[src/rtl/gobou_readout_pkg.sv]
// Shared widths and the readout state encoding for the gobou result-drain engine.
package gobou_readout_pkg;

    localparam int GB_DWIDTH  = 16;
    localparam int GB_IMGSIZE = 12;
    localparam int GB_LWIDTH  = 10;
    localparam int GB_FDEPTH  = 2;

    typedef enum logic [1:0] {
        S_IDLE  = 2'd0,
        S_READ  = 2'd1,
        S_DRAIN = 2'd2
    } readout_state_e;

endpackage

[src/rtl/gobou_readout_fifo.sv]
// Small synchronous FIFO holding {last, data} words between memory and the stream.
// Occupancy is exported so the issuer can reserve space before a read lands.
module gobou_readout_fifo #(
    parameter int WIDTH = 17,
    parameter int DEPTH = 2
) (
    input  logic                             clk,
    input  logic                             rst,
    input  logic                             wr_en,
    input  logic [WIDTH-1:0]                 wr_data,
    input  logic                             rd_en,
    output logic [WIDTH-1:0]                 rd_data,
    output logic [$clog2(DEPTH+1)-1:0]       occupancy
);

    localparam int PW = (DEPTH > 1) ? $clog2(DEPTH) : 1;
    localparam int CW = $clog2(DEPTH + 1);

    logic [WIDTH-1:0] mem_q [DEPTH];
    logic [PW-1:0]    wr_ptr;
    logic [PW-1:0]    rd_ptr;
    logic [CW-1:0]    occ_q;

    function automatic logic [PW-1:0] next_ptr(input logic [PW-1:0] p);
        return (p == PW'(DEPTH - 1)) ? '0 : p + 1'b1;
    endfunction

    assign rd_data   = mem_q[rd_ptr];
    assign occupancy = occ_q;

    // Storage, pointers and occupancy; storage is cleared so outputs read 0 in reset.
    always_ff @(posedge clk or posedge rst) begin
        if (rst) begin
            for (int i = 0; i < DEPTH; i++) mem_q[i] <= '0;
            wr_ptr <= '0;
            rd_ptr <= '0;
            occ_q  <= '0;
        end else begin
            if (wr_en) begin
                mem_q[wr_ptr] <= wr_data;
                wr_ptr        <= next_ptr(wr_ptr);
            end
            if (rd_en) rd_ptr <= next_ptr(rd_ptr);
            case ({wr_en, rd_en})
                2'b10:   occ_q <= occ_q + 1'b1;
                2'b01:   occ_q <= occ_q - 1'b1;
                default: occ_q <= occ_q;
            endcase
        end
    end

endmodule

[src/rtl/gobou_readout.sv]
// Result-drain engine: reads count words from image memory starting at base_addr
// and streams them out on valid/ready, flagging the last word and pulsing done.
//
//   state   | meaning
//   S_IDLE  | waiting for start; count=0 requests pulse done without reading
//   S_READ  | issuing memory reads while FIFO space is available
//   S_DRAIN | all reads issued; waiting for the last word to be accepted
module gobou_readout
    import gobou_readout_pkg::*;
#(
    parameter int DWIDTH  = GB_DWIDTH,
    parameter int IMGSIZE = GB_IMGSIZE,
    parameter int LWIDTH  = GB_LWIDTH,
    parameter int FDEPTH  = GB_FDEPTH
) (
    input  logic                      clk,
    input  logic                      rst,
    input  logic                      start,
    input  logic [IMGSIZE-1:0]        base_addr,
    input  logic [LWIDTH-1:0]         count,
    output logic                      busy,
    output logic                      done,
    output logic                      mem_re,
    output logic [IMGSIZE-1:0]        mem_addr,
    input  logic signed [DWIDTH-1:0]  read_img,
    output logic                      out_valid,
    output logic signed [DWIDTH-1:0]  out_data,
    output logic                      out_last,
    input  logic                      out_ready
);

    localparam int CW = $clog2(FDEPTH + 1);

    readout_state_e    state;
    logic [LWIDTH-1:0] issue_left;
    logic [LWIDTH-1:0] pop_left;
    logic              in_flight;
    logic              in_flight_last;
    logic [CW-1:0]     fifo_occ;
    logic [DWIDTH:0]   fifo_rd;
    logic              pop;
    logic              slot_free;

    assign pop       = out_valid & out_ready;
    assign out_valid = (fifo_occ != '0);
    assign {out_last, out_data} = fifo_rd;

    // A read may issue only if its word is guaranteed a FIFO slot when it lands.
    assign slot_free = (int'(fifo_occ) + int'(in_flight)) < (FDEPTH + int'(pop));
    assign mem_re    = (state == S_READ) && slot_free;

    gobou_readout_fifo #(
        .WIDTH (DWIDTH + 1),
        .DEPTH (FDEPTH)
    ) u_fifo (
        .clk       (clk),
        .rst       (rst),
        .wr_en     (in_flight),
        .wr_data   ({in_flight_last, read_img}),
        .rd_en     (pop),
        .rd_data   (fifo_rd),
        .occupancy (fifo_occ)
    );

    // Sequencer: latches the request, counts issues and pops, drives busy/done.
    always_ff @(posedge clk or posedge rst) begin
        if (rst) begin
            state          <= S_IDLE;
            issue_left     <= '0;
            pop_left       <= '0;
            mem_addr       <= '0;
            in_flight      <= 1'b0;
            in_flight_last <= 1'b0;
            busy           <= 1'b0;
            done           <= 1'b0;
        end else begin
            done           <= 1'b0;
            in_flight      <= mem_re;
            in_flight_last <= mem_re && (issue_left == LWIDTH'(1));
            if (mem_re) mem_addr <= mem_addr + 1'b1;
            if (pop) pop_left <= pop_left - 1'b1;

            case (state)
                S_IDLE: begin
                    if (start) begin
                        mem_addr   <= base_addr;
                        issue_left <= count;
                        pop_left   <= count;
                        if (count == '0) begin
                            done <= 1'b1;
                        end else begin
                            state <= S_READ;
                            busy  <= 1'b1;
                        end
                    end
                end
                S_READ: begin
                    if (mem_re) begin
                        issue_left <= issue_left - 1'b1;
                        if (issue_left == LWIDTH'(1)) state <= S_DRAIN;
                    end
                end
                S_DRAIN: begin
                    // The last word leaving means the FIFO is empty and nothing is in flight.
                    if (pop && pop_left == LWIDTH'(1)) begin
                        state <= S_IDLE;
                        busy  <= 1'b0;
                        done  <= 1'b1;
                    end
                end
                default: state <= S_IDLE;
            endcase
        end
    end

endmodule

[config.mk]
export PLATFORM = asap7
export DESIGN_NAME = gobou_readout
export DESIGN_NICKNAME = d
export VERILOG_FILES = /design/src/rtl/gobou_readout_pkg.sv /design/src/rtl/gobou_readout_fifo.sv /design/src/rtl/gobou_readout.sv
export SDC_FILE = /design/constraint.sdc
export NUM_CORES = 1
export LEC_CHECK = 0
export BUFFER_PORTS_ARGS = -buffer_cell BUFx2_ASAP7_75t_R
export CORE_ASPECT_RATIO = 0.75
export CORE_UTILIZATION = 60
export CORNER = TC
export DETAILED_ROUTE_END_ITERATION = 6
export PLACE_DENSITY = 0.92
export SLEW_MARGIN = 40
export SYNTH_ARGS = -nofsm -noshare
export SYNTH_HDL_FRONTEND = slang
export SYNTH_SLANG_ARGS = --single-unit
[constraint.sdc]
# times in ps, capacitances in fF
create_clock -name clk -period 770 [get_ports clk]
set_input_delay 77 -clock clk [delete_from_list [all_inputs] [get_ports clk]]
set_output_delay 77 -clock clk [all_outputs]
set_load 2 [all_outputs]
==> impl_metrics.json, run 1 <==
{
  "m4_length_um": 157,
  "drc": 0,
  "grt_overflow": 0,
  "post-cts-setup-buffers": 0,
  "wl_m2_um": 373,
  "finalSetupViolations": 0,
  "ant_nets": 0,
  "grt.busiest_layer": "M2",
  "vdd_drop_max_v": 0.002325,
  "core_sq_um": 96.72,
  "grt_pass1_wl_um": 1884,
  "use_m4_pct": 3.961,
  "finalMaxSlewViolations": 0,
  "initial_utilization_pct": 62.66,
  "n_antenna_cell": 0,
  "async_reset_ff_share_pct": 100.0,
  "crit_fanout": 21,
  "maxCapViolations": 0,
  "synth_commonest_cells": "DFFASRHQNx1 (76), OA21x2 (59), NAND2x1 (56), INVx1 (50), AO21x1 (34)",
  "critPathSlowestCell": "DFFASRHQNx1",
  "instances_no_fill": 636,
  "routed-via-count": 4360,
  "crit_buf_inv": 2,
  "cts.sinks": 76,
  "synth.most_common_cell": "DFFASRHQNx1",
  "first_pass_iters": 4,
  "io_buffers": 74,
  "preCtsSetupSlack_ps": 434.1,
  "clockBufferDepth": 2,
  "skew_ps": 4.370,
  "clock.fmax_mhz": 2584,
  "postLayoutSetupSlackWorst_ps": 383.0,
  "synth_top_area_share_pct": 47.53,
  "numPlacedInstances": 618,
  "synth_cell_types": 33,
  "total_leakage_power_uw": 0.04931,
  "rrSetupSlack_ps": 424,
  "insertion_delay_ps": 64,
  "drive_above_1_share_pct": 36.59,
  "finalSetupTns_ps": 0,
  "period_share_pct": 50.26,
  "htree_levels": 3,
  "slowest_delay_ps": 115,
  "cts_resized": 0,
  "synth_ff_type": "DFFASRHQNx1",
  "dpl.hpwl_um": 846.5,
  "synth_area_leaders": "DFFASRHQNx1 (48%), OA21x2 (9.9%), NAND2x1 (8.1%)",
  "grt_max_degree": 77,
  "m3_length_um": 550,
  "cts_root_buf": "BUFx4",
  "seq_area_frac_synth_pct": 47.53,
  "clkSlewWorstSetupHoldPaths_ps": 26,
  "postSynthRegisterBits": 76,
  "rsz0062_at_grt": "false",
  "cp_cell_sequence": "BUFx3 > NAND2x1 > OA21x2 > BUFx2",
  "yosysTopAreaCell": "DFFASRHQNx1",
  "status": "finished, final reports clean",
  "die_h_um": 10.70,
  "cts_hold_buf": 0,
  "cts_tree": "done",
  "grt_pass1_vias": 4139,
  "gp_congestion": 0.5913,
  "reg2reg_to": "issue_left[8]$_DFFE_PP0P_",
  "area_growth_pct": 18.74,
  "drtIter0Drc": 75,
  "crit_start": "u_fifo.rd_ptr$_DFFE_PP0P_",
  "grt_use_m3_pct": 19.54,
  "syn_area_per_cell_sq_um": 0.1426,
  "hold_viol_final": 0,
  "worstRegToRegCells": 5,
  "wl_per_cell_um": 1.808,
  "min_path_type": "in -> async",
  "avgViaCountPerCell": 6.855,
  "fin_nets": 611,
  "rows": 31,
  "cp-end-kind": "output pin",
  "wl_um": 1150,
  "ys_warn_count": 1,
  "grtUsageTotal_pct": 10.09,
  "netlist_area_sq_um": 60.61,
  "cp.required_ps": 693,
  "ios": 75,
  "timing.rr.start": "state[0]$_DFFE_PP0P_",
  "crit_type": "reg -> out",
  "die_x_um": 13.61,
  "critical_path.top_delay_family": "flip-flops",
  "fillers": 489,
  "cp-start-kind": "flop",
  "period_minus_slack_ps": 387.0,
  "synth_cells": 425,
  "die-area_sq_um": 145.6,
  "cts_buffers": 9,
  "m2_usage_pct": 22.52,
  "tightest_slew_ps": 164.1,
  "critPathArrivalTime_ps": 310,
  "powerDensity_mw_per_mm2": 8687,
  "relSlewSlack_pct": 48.71
}
## final cells by class
cell class | instances | area, sq um | area share [%]
well taps | 62 | 1.808 | 2.512
clock inverters | 5 | 0.4520 | 0.6280
flip-flops and latches | 76 | 28.81 | 40.03
multi-input cells | 274 | 27.82 | 38.65
tie cells | 76 | 3.324 | 4.619
repair buffers | 79 | 6.313 | 8.772
clock buffers | 11 | 1.064 | 1.479
inverters | 53 | 2.377 | 3.302
## routing by layer
layer | vias to the layer above | share of wire (%)
M1 | 1636 | -
M2 | 2289 | 32
M6 | 0 | 0
M3 | 354 | 48
M4 | 81 | 14
M5 | 0 | 5.9
M7 | - | 0
## cell usage in the layout, fill, tap and decap left out, types with 4 or more instances in the layout
cell type    instances
DFFASRHQNx1         76
TIEHIx1             76
BUFx2               76
OA21x2              59
NAND2x1             56
INVx1               49
AO21x1              34
AND2x2              26
XNOR2x2             14
AND3x1              13
OR4x1               12
BUFx4               10
OR3x1                7
AND4x1               6
AO32x1               6
OAI21x1              5
AOI21x1              5
OR2x2                5
INVx2                4
## power breakdown
| group | internal [uW] | switching (uW) | total [uW] |
|---|---|---|---|
| sequential | 192 | 54.5 | 246 |
| combinational | 164 | 145 | 309 |
| clock | 26.9 | 42.9 | 69.8 |
## how the worst max path moves through the flow
stage                                end  slack, ps  depth (start not counted)
2_1_floorplan                     mem_re        492                          4
3_5_place_dp   issue_left[8]$_DFFE_PP0P_        434                          5
3_3_place_gp   issue_left[8]$_DFFE_PP0P_        443                          5
4_1_cts                     out_data[12]        385                          4
6_report                     out_data[8]        383                          4
5_1_grt                      out_data[9]        374                          4
## kinds of logic after synthesis
kind of cell | share of synthesized area [%]
xor gates and xnor gates | 4.547
DFF | 47.53
and+or+nand+nor | 19.80
buffers and inverters | 6.495
other | 0.07217
AOI/OAI and AO/OA | 21.55
## worst min-delay path, cell delays in order
cell	delay (ps)
BUFx2	16
INVx2	5
BUFx4	27
## registers in the layout, indices dropped and copies added (netlist names)
signal,flops
in_flight_last,1
u_fifo.mem_q,34
done,1
state,2
u_fifo.wr_ptr,1
mem_addr,12
busy,1
in_flight,1
u_fifo.occupancy,2
u_fifo.rd_ptr,1
pop_left,10
issue_left,10
## metrics by stage
| step | hold slack (ps) | power [uW] | util (%) | instance area, sq um |
|---|---|---|---|---|
| final | 29.27 | 625.2 | 74.40 | 71.97 |
| after global routing | 26.57 | 647.0 | 74.40 | 71.97 |
| after CTS | 33.30 | 623.2 | 73.74 | 71.33 |
| after detailed placement | 60.94 | 555.2 | 72.17 | 69.81 |
| after global placement | 60.56 | 549.5 | 72.16 | 69.79 |
| after floorplan | 57.57 | 502.7 | - | 63.89 |
(Power assumes the default switching activity.)
==> inputs of run 2 (changes only) <==
Settings changed: ABC_AREA from default to 1, CORE_UTILIZATION 60 to 58, PLACE_DENSITY 0.92 to 0.89.
Clock period 770 ps to 370 ps, I/O delays scaled along.
==> impl_metrics.json, run 2 <==
{
  "crit_buf_inv": 1,
  "grt_pass1_wl_um": 2087,
  "relSlewSlack_pct": 55.71,
  "syn_area_per_cell_sq_um": 0.1352,
  "clockBufferDepth": 2,
  "synth_cell_types": 26,
  "area_growth_pct": 21.56,
  "largestRegisters": "u_fifo.mem_q: 34 flops, mem_addr: 12 flops",
  "synth_commonest_cells": "DFFASRHQNx1 (76), NAND2x1 (66), INVx1 (62), AO21x1 (59), NOR2x1 (51)",
  "tightest_slew_ps": 141.7,
  "finalMaxSlewViolations": 0,
  "die_x_um": 14.28,
  "timing.rr.start": "state[0]$_DFFE_PP0P_",
  "clock.fmax_mhz": 2874,
  "layout_commonest_cell": "BUFx2",
  "min_path_type": "in -> reg",
  "die-area_sq_um": 160.0,
  "cts_buffers": 9,
  "wl_per_cell_um": 1.679,
  "cts_root_buf": "BUFx4",
  "hold_viol_final": 0,
  "wl_um": 1239,
  "drc": 0,
  "status": "finished, final reports clean",
  "netlist_area_sq_um": 65.58,
  "clkSlewWorstSetupHoldPaths_ps": 25,
  "synth_cells": 485,
  "largest_register": "u_fifo.mem_q",
  "cp-end-kind": "output pin",
  "ant_nets": 0,
  "postLayoutSetupSlackWorst_ps": 22.01,
  "drtIter0Drc": 137,
  "total_leakage_power_uw": 0.05174,
  "routed-via-count": 4854,
  "die_h_um": 11.21,
  "critPathArrivalTime_ps": 311,
  "worstRegToRegCells": 7,
  "first_pass_iters": 4,
  "cp.required_ps": 333,
  "insertion_delay_ps": 64,
  "cp_cell_sequence": "NAND2x1 > OAI21x1 > NAND2x1 > NOR2x1 > BUFx2",
  "synth.most_common_cell": "DFFASRHQNx1",
  "crit_type": "reg -> out",
  "postSynthRegisterBits": 76,
  "powerDensity_mw_per_mm2": 19060,
  "crit_fanout": 9,
  "post-route-util_pct": 73.32,
  "yosysTopAreaCell": "DFFASRHQNx1",
  "critical_path.top_delay_family": "simple AND/OR/NAND/NOR gates",
  "finalSetupViolations": 0,
  "seq_area_frac_synth_pct": 43.93,
  "cts_tree": "done",
  "period_minus_slack_ps": 348.0,
  "n_antenna_cell": 0,
  "critPathSlowestCell": "DFFASRHQNx1",
  "grtUsageTotal_pct": 9.925,
  "finalSetupTns_ps": 0,
  "ios": 75,
  "vdd_drop_max_v": 0.005213,
  "grt_max_degree": 50,
  "holdPathStages": 4,
  "layout_common_cells": "BUFx2 (105), DFFASRHQNx1 (76), TIEHIx1 (76)",
  "skew_ps": 4.159,
  "synth_top_area_share_pct": 43.93,
  "async_reset_ff_share_pct": 100.0,
  "grt_pass1_vias": 4639,
  "cp.depth": 5,
  "core_sq_um": 108.7,
  "cts_resized": 0,
  "htree_levels": 3,
  "crit_top_cell": "NAND2x1",
  "cts.sinks": 76,
  "gp_congestion": 0.5582,
  "fin_nets": 709,
  "cp-start-kind": "flop",
  "preCtsSetupSlack_ps": 51.69,
  "dpl.hpwl_um": 927.9,
  "io_buffers": 74,
  "synth_area_leaders": "DFFASRHQNx1 (44%), NAND2x1 (8.8%), AO21x1 (7.9%)",
  "slowest_delay_ps": 80,
  "maxCapViolations": 0,
  "period_share_pct": 94.05,
  "ys_warn_count": 1,
  "largest_register_ffs": 34,
  "rows": 33,
  "hp-start": "base_addr[2]",
  "drive_above_1_share_pct": 28.42,
  "rsz0062_at_grt": "false",
  "avgViaCountPerCell": 6.577,
  "synth_ff_type": "DFFASRHQNx1",
  "crit_start": "u_fifo.occupancy[0]$_DFFE_PP0P_",
  "grt_overflow": 0,
  "initial_utilization_pct": 60.31
}
run 2: layout make-up:
| type | instances | area, sq um |
|---|---|---|
| multi-input cells | 322 | 32.12 |
| fillers | 556 | 29.01 |
| flip-flops and latches | 76 | 28.81 |
| repair buffers | 114 | 8.558 |
| tie cells | 76 | 3.324 |
| inverters | 68 | 3.149 |
| well taps | 66 | 1.925 |
| clock buffers | 12 | 1.473 |
| clock inverters | 4 | 0.3645 |
run 2: metal layers:
| layer | GRT usage [%] | routed length, um | up-vias |
|---|---|---|---|
| M4 | 3.366 | 137 | 56 |
| M7 | 0 | 0 | - |
| M3 | 20.26 | 612 | 329 |
| M2 | 22.46 | 449 | 2625 |
| M1 | - | - | 1844 |
| M6 | 0 | 0 | 0 |
| M5 | 2.471 | 41 | 0 |
run 2: tightest hold or removal path, stage by stage:
cell and delay [ps]:
BUFx2 15, BUFx2 18, AOI22x1 11, OAI21x1 8
run 2: cells by family after synthesis:
family / Yosys count / share of synthesized area (%)
buffers and inverters: 86 / 7.025
other: 1 / 0.06670
AND/OR/NAND/NOR: 178 / 25.23
flip-flops: 76 / 43.93
AO/OA/AOI/OAI: 130 / 20.32
XOR/XNOR: 14 / 3.424
run 2: final timing paths:
check	endpoint	slack (ps)
min in group asynchronous	done$_DFF_PP0_	12
worst min register to register	u_fifo.mem_q[16]$_DFFE_PP0P_	55
worst min-delay path	mem_addr[2]$_DFF_PP0_	7
max in group asynchronous	mem_addr[1]$_DFF_PP0_	258
worst max-delay path	mem_re	22
worst max register to register	issue_left[8]$_DFFE_PP0P_	48
run 2: timing repair:
| item | 4_1_cts | 5_1_grt |
|---|---|---|
| endpoints found under the hold margin | 49 | 0 |
| hold buffers | 31 | 0 |
| setup buffers | 0 | 0 |
run 2: where the power goes:
part	switching, uW	internal, uW
registers	102	408
clock network	90.3	78.8
logic	455	385
run 2: stage by stage:
step                cell area, sq um  total power, uW  cells  hold WS, ps
CTS                            79.72             1522    738        5.838
global route                   79.72             1577    738        4.135
detailed placement             75.63             1351    691        59.20
finish                         79.72             1520    738        6.590
floorplan                      68.86             1211    560        42.31
global placement               75.63             1336    691        57.51
==> inputs of run 3 (changes only) <==
Settings changed: CORE_MARGIN from default to 1.2, GPL_ROUTABILITY_DRIVEN from default to 0.
==> impl_metrics.json, run 3 (synthesis gave the netlist of run 2 again) <==
{
  "timing.rr.start": "state[1]$_DFFE_PP0P_",
  "cp_cell_sequence": "NOR2x1 > NAND2x1 > NAND2x1 > NOR2x1 > BUFx2",
  "maxCapViolations": 0,
  "io_buffers": 74,
  "finalSetupTns_ps": 0,
  "clock.fmax_mhz": 2840,
  "die_h_um": 11.61,
  "cts.sinks": 76,
  "wl_um": 1291,
  "crit_fanout": 9,
  "initial_utilization_pct": 60.31,
  "cts_resized": 0,
  "layout_commonest_cell": "BUFx2",
  "worstRegToRegCells": 7,
  "layout_common_cells": "BUFx2 (105), DFFASRHQNx1 (76), TIEHIx1 (76)",
  "area_growth_pct": 21.16,
  "grt_pass1_wl_um": 2140,
  "cp.required_ps": 333,
  "die_x_um": 14.68,
  "wl_per_cell_um": 1.754,
  "cp-end-kind": "output pin",
  "holdPathStages": 3,
  "avgViaCountPerCell": 6.554,
  "vdd_drop_max_v": 0.004890,
  "clockBufferDepth": 2,
  "holdWs_ps": 7.383,
  "largest_register": "u_fifo.mem_q",
  "drc": 0,
  "htree_levels": 3,
  "grt_overflow": 0,
  "core_sq_um": 108.7,
  "ios": 75,
  "cts_root_buf": "BUFx4",
  "dpl.hpwl_um": 964.4,
  "critPathSlowestCell": "DFFASRHQNx1",
  "tightest_slew_ps": 139.3,
  "preCtsSetupSlack_ps": 59.31,
  "grtUsageTotal_pct": 9.532,
  "first_pass_iters": 4,
  "cts_buffers": 9,
  "status": "finished, final reports clean",
  "critPathArrivalTime_ps": 315,
  "min_path_type": "in -> reg",
  "reg2reg_to": "issue_left[8]$_DFFE_PP0P_",
  "largest_register_ffs": 34,
  "hold_path_end": "mem_addr[0]$_DFF_PP0_",
  "slowest_delay_ps": 77,
  "powerDensity_mw_per_mm2": 19010,
  "total_leakage_power_uw": 0.05141,
  "fin_nets": 709,
  "post-route-util_pct": 73.08,
  "multi_input_area_sq_um": 32.12,
  "cp-start-kind": "flop",
  "cts_tree": "done",
  "period_minus_slack_ps": 352.2,
  "register_area_sq_um": 28.81,
  "drive_above_1_share_pct": 28.21,
  "relSlewSlack_pct": 56.47,
  "rsz0062_at_grt": "false",
  "finalSetupViolations": 0,
  "finalMaxSlewViolations": 0,
  "postLayoutSetupSlackWorst_ps": 17.83,
  "grt_max_degree": 49,
  "rows": 33,
  "hp-start": "base_addr[0]",
  "grt_pass1_vias": 4625,
  "largestRegisters": "u_fifo.mem_q: 34 flops, mem_addr: 12 flops",
  "hold_viol_final": 0,
  "clkSlewWorstSetupHoldPaths_ps": 23,
  "fillers": 572,
  "die-area_sq_um": 170.4,
  "drtIter0Drc": 79,
  "n_antenna_cell": 0,
  "ant_nets": 0,
  "insertion_delay_ps": 63,
  "period_share_pct": 95.18,
  "post-cts-setup-buffers": 0,
  "crit_type": "reg -> out",
  "routed-via-count": 4824,
  "rrSetupSlack_ps": 53,
  "skew_ps": 4.023
}
==> run 3: changes by cell type in the layout (fill, tap and decap cells not counted) <==
cell    delta
BUFx8      -2
INVx6      -1
BUFx10     +1
==> run 3: how the worst max path moves through the flow <==
stage	startpoint	end	slack, ps	depth (start not counted)
5_1_grt	u_fifo.occupancy[0]$_DFFE_PP0P_	mem_re	10	5
2_1_floorplan	state[1]$_DFFE_PP0P_	mem_addr[3]$_DFF_PP0_	90	8
4_1_cts	u_fifo.occupancy[0]$_DFFE_PP0P_	mem_re	23	5
3_3_place_gp	state[0]$_DFFE_PP0P_	issue_left[9]$_DFFE_PP0P_	67	7
3_5_place_dp	state[0]$_DFFE_PP0P_	issue_left[9]$_DFFE_PP0P_	59	7
6_report	u_fifo.occupancy[0]$_DFFE_PP0P_	mem_re	18	5
==> run 3: layer usage <==
layer  global-route usage [%]  wire, um  vias up
M4                      3.151       153       51
M5                      2.240        44        0
M6                          0         0        0
M3                      19.10       643      347
M1                          -         -     1842
M2                      22.14       449     2584
M7                          0         0        -
==> run 3: power breakdown <==
group | internal, uW | total [uW] | leakage [uW] | switching, uW
logic | 385 | 847 | 0.0362 | 462
clock network | 70.2 | 154 | 0.00197 | 83.7
registers | 408 | 509 | 0.0133 | 101
==> run 3: repair_timing <==
item | 4_1_cts | 5_1_grt
setup endpoints to repair | 0 | 0
endpoints found under the hold margin | 33 | 0
hold buffers | 31 | 0
==> run 3: final cells by class <==
cell class              count  share of cell area [%]
multi-input cells         322                   40.42
tie cells                  76                   4.183
repair buffers            114                   10.77
flip-flops and latches     76                   36.26
well taps                  66                   2.422
inverters                  68                   3.963
clock buffers              11                   1.670
clock inverters             3                  0.3119
==> run 3: through the flow <==
| step | std cells | area (sq um) | total power [uW] |
|---|---|---|---|
| 6_report | 736 | 79.46 | 1510 |
| 5_1_grt | 736 | 79.46 | 1567 |
| 4_1_cts | 736 | 79.46 | 1510 |
| 3_5_place_dp | 691 | 75.63 | 1354 |
| 3_3_place_gp | 691 | 75.63 | 1336 |
| 2_1_floorplan | 560 | 68.86 | 1211 |
==> run 3: critical path: cells and delay by family (launching register included) <==
kind,cells,cell delay (ps)
simple gates,4,131
flops,1,77
buf+inv,1,40
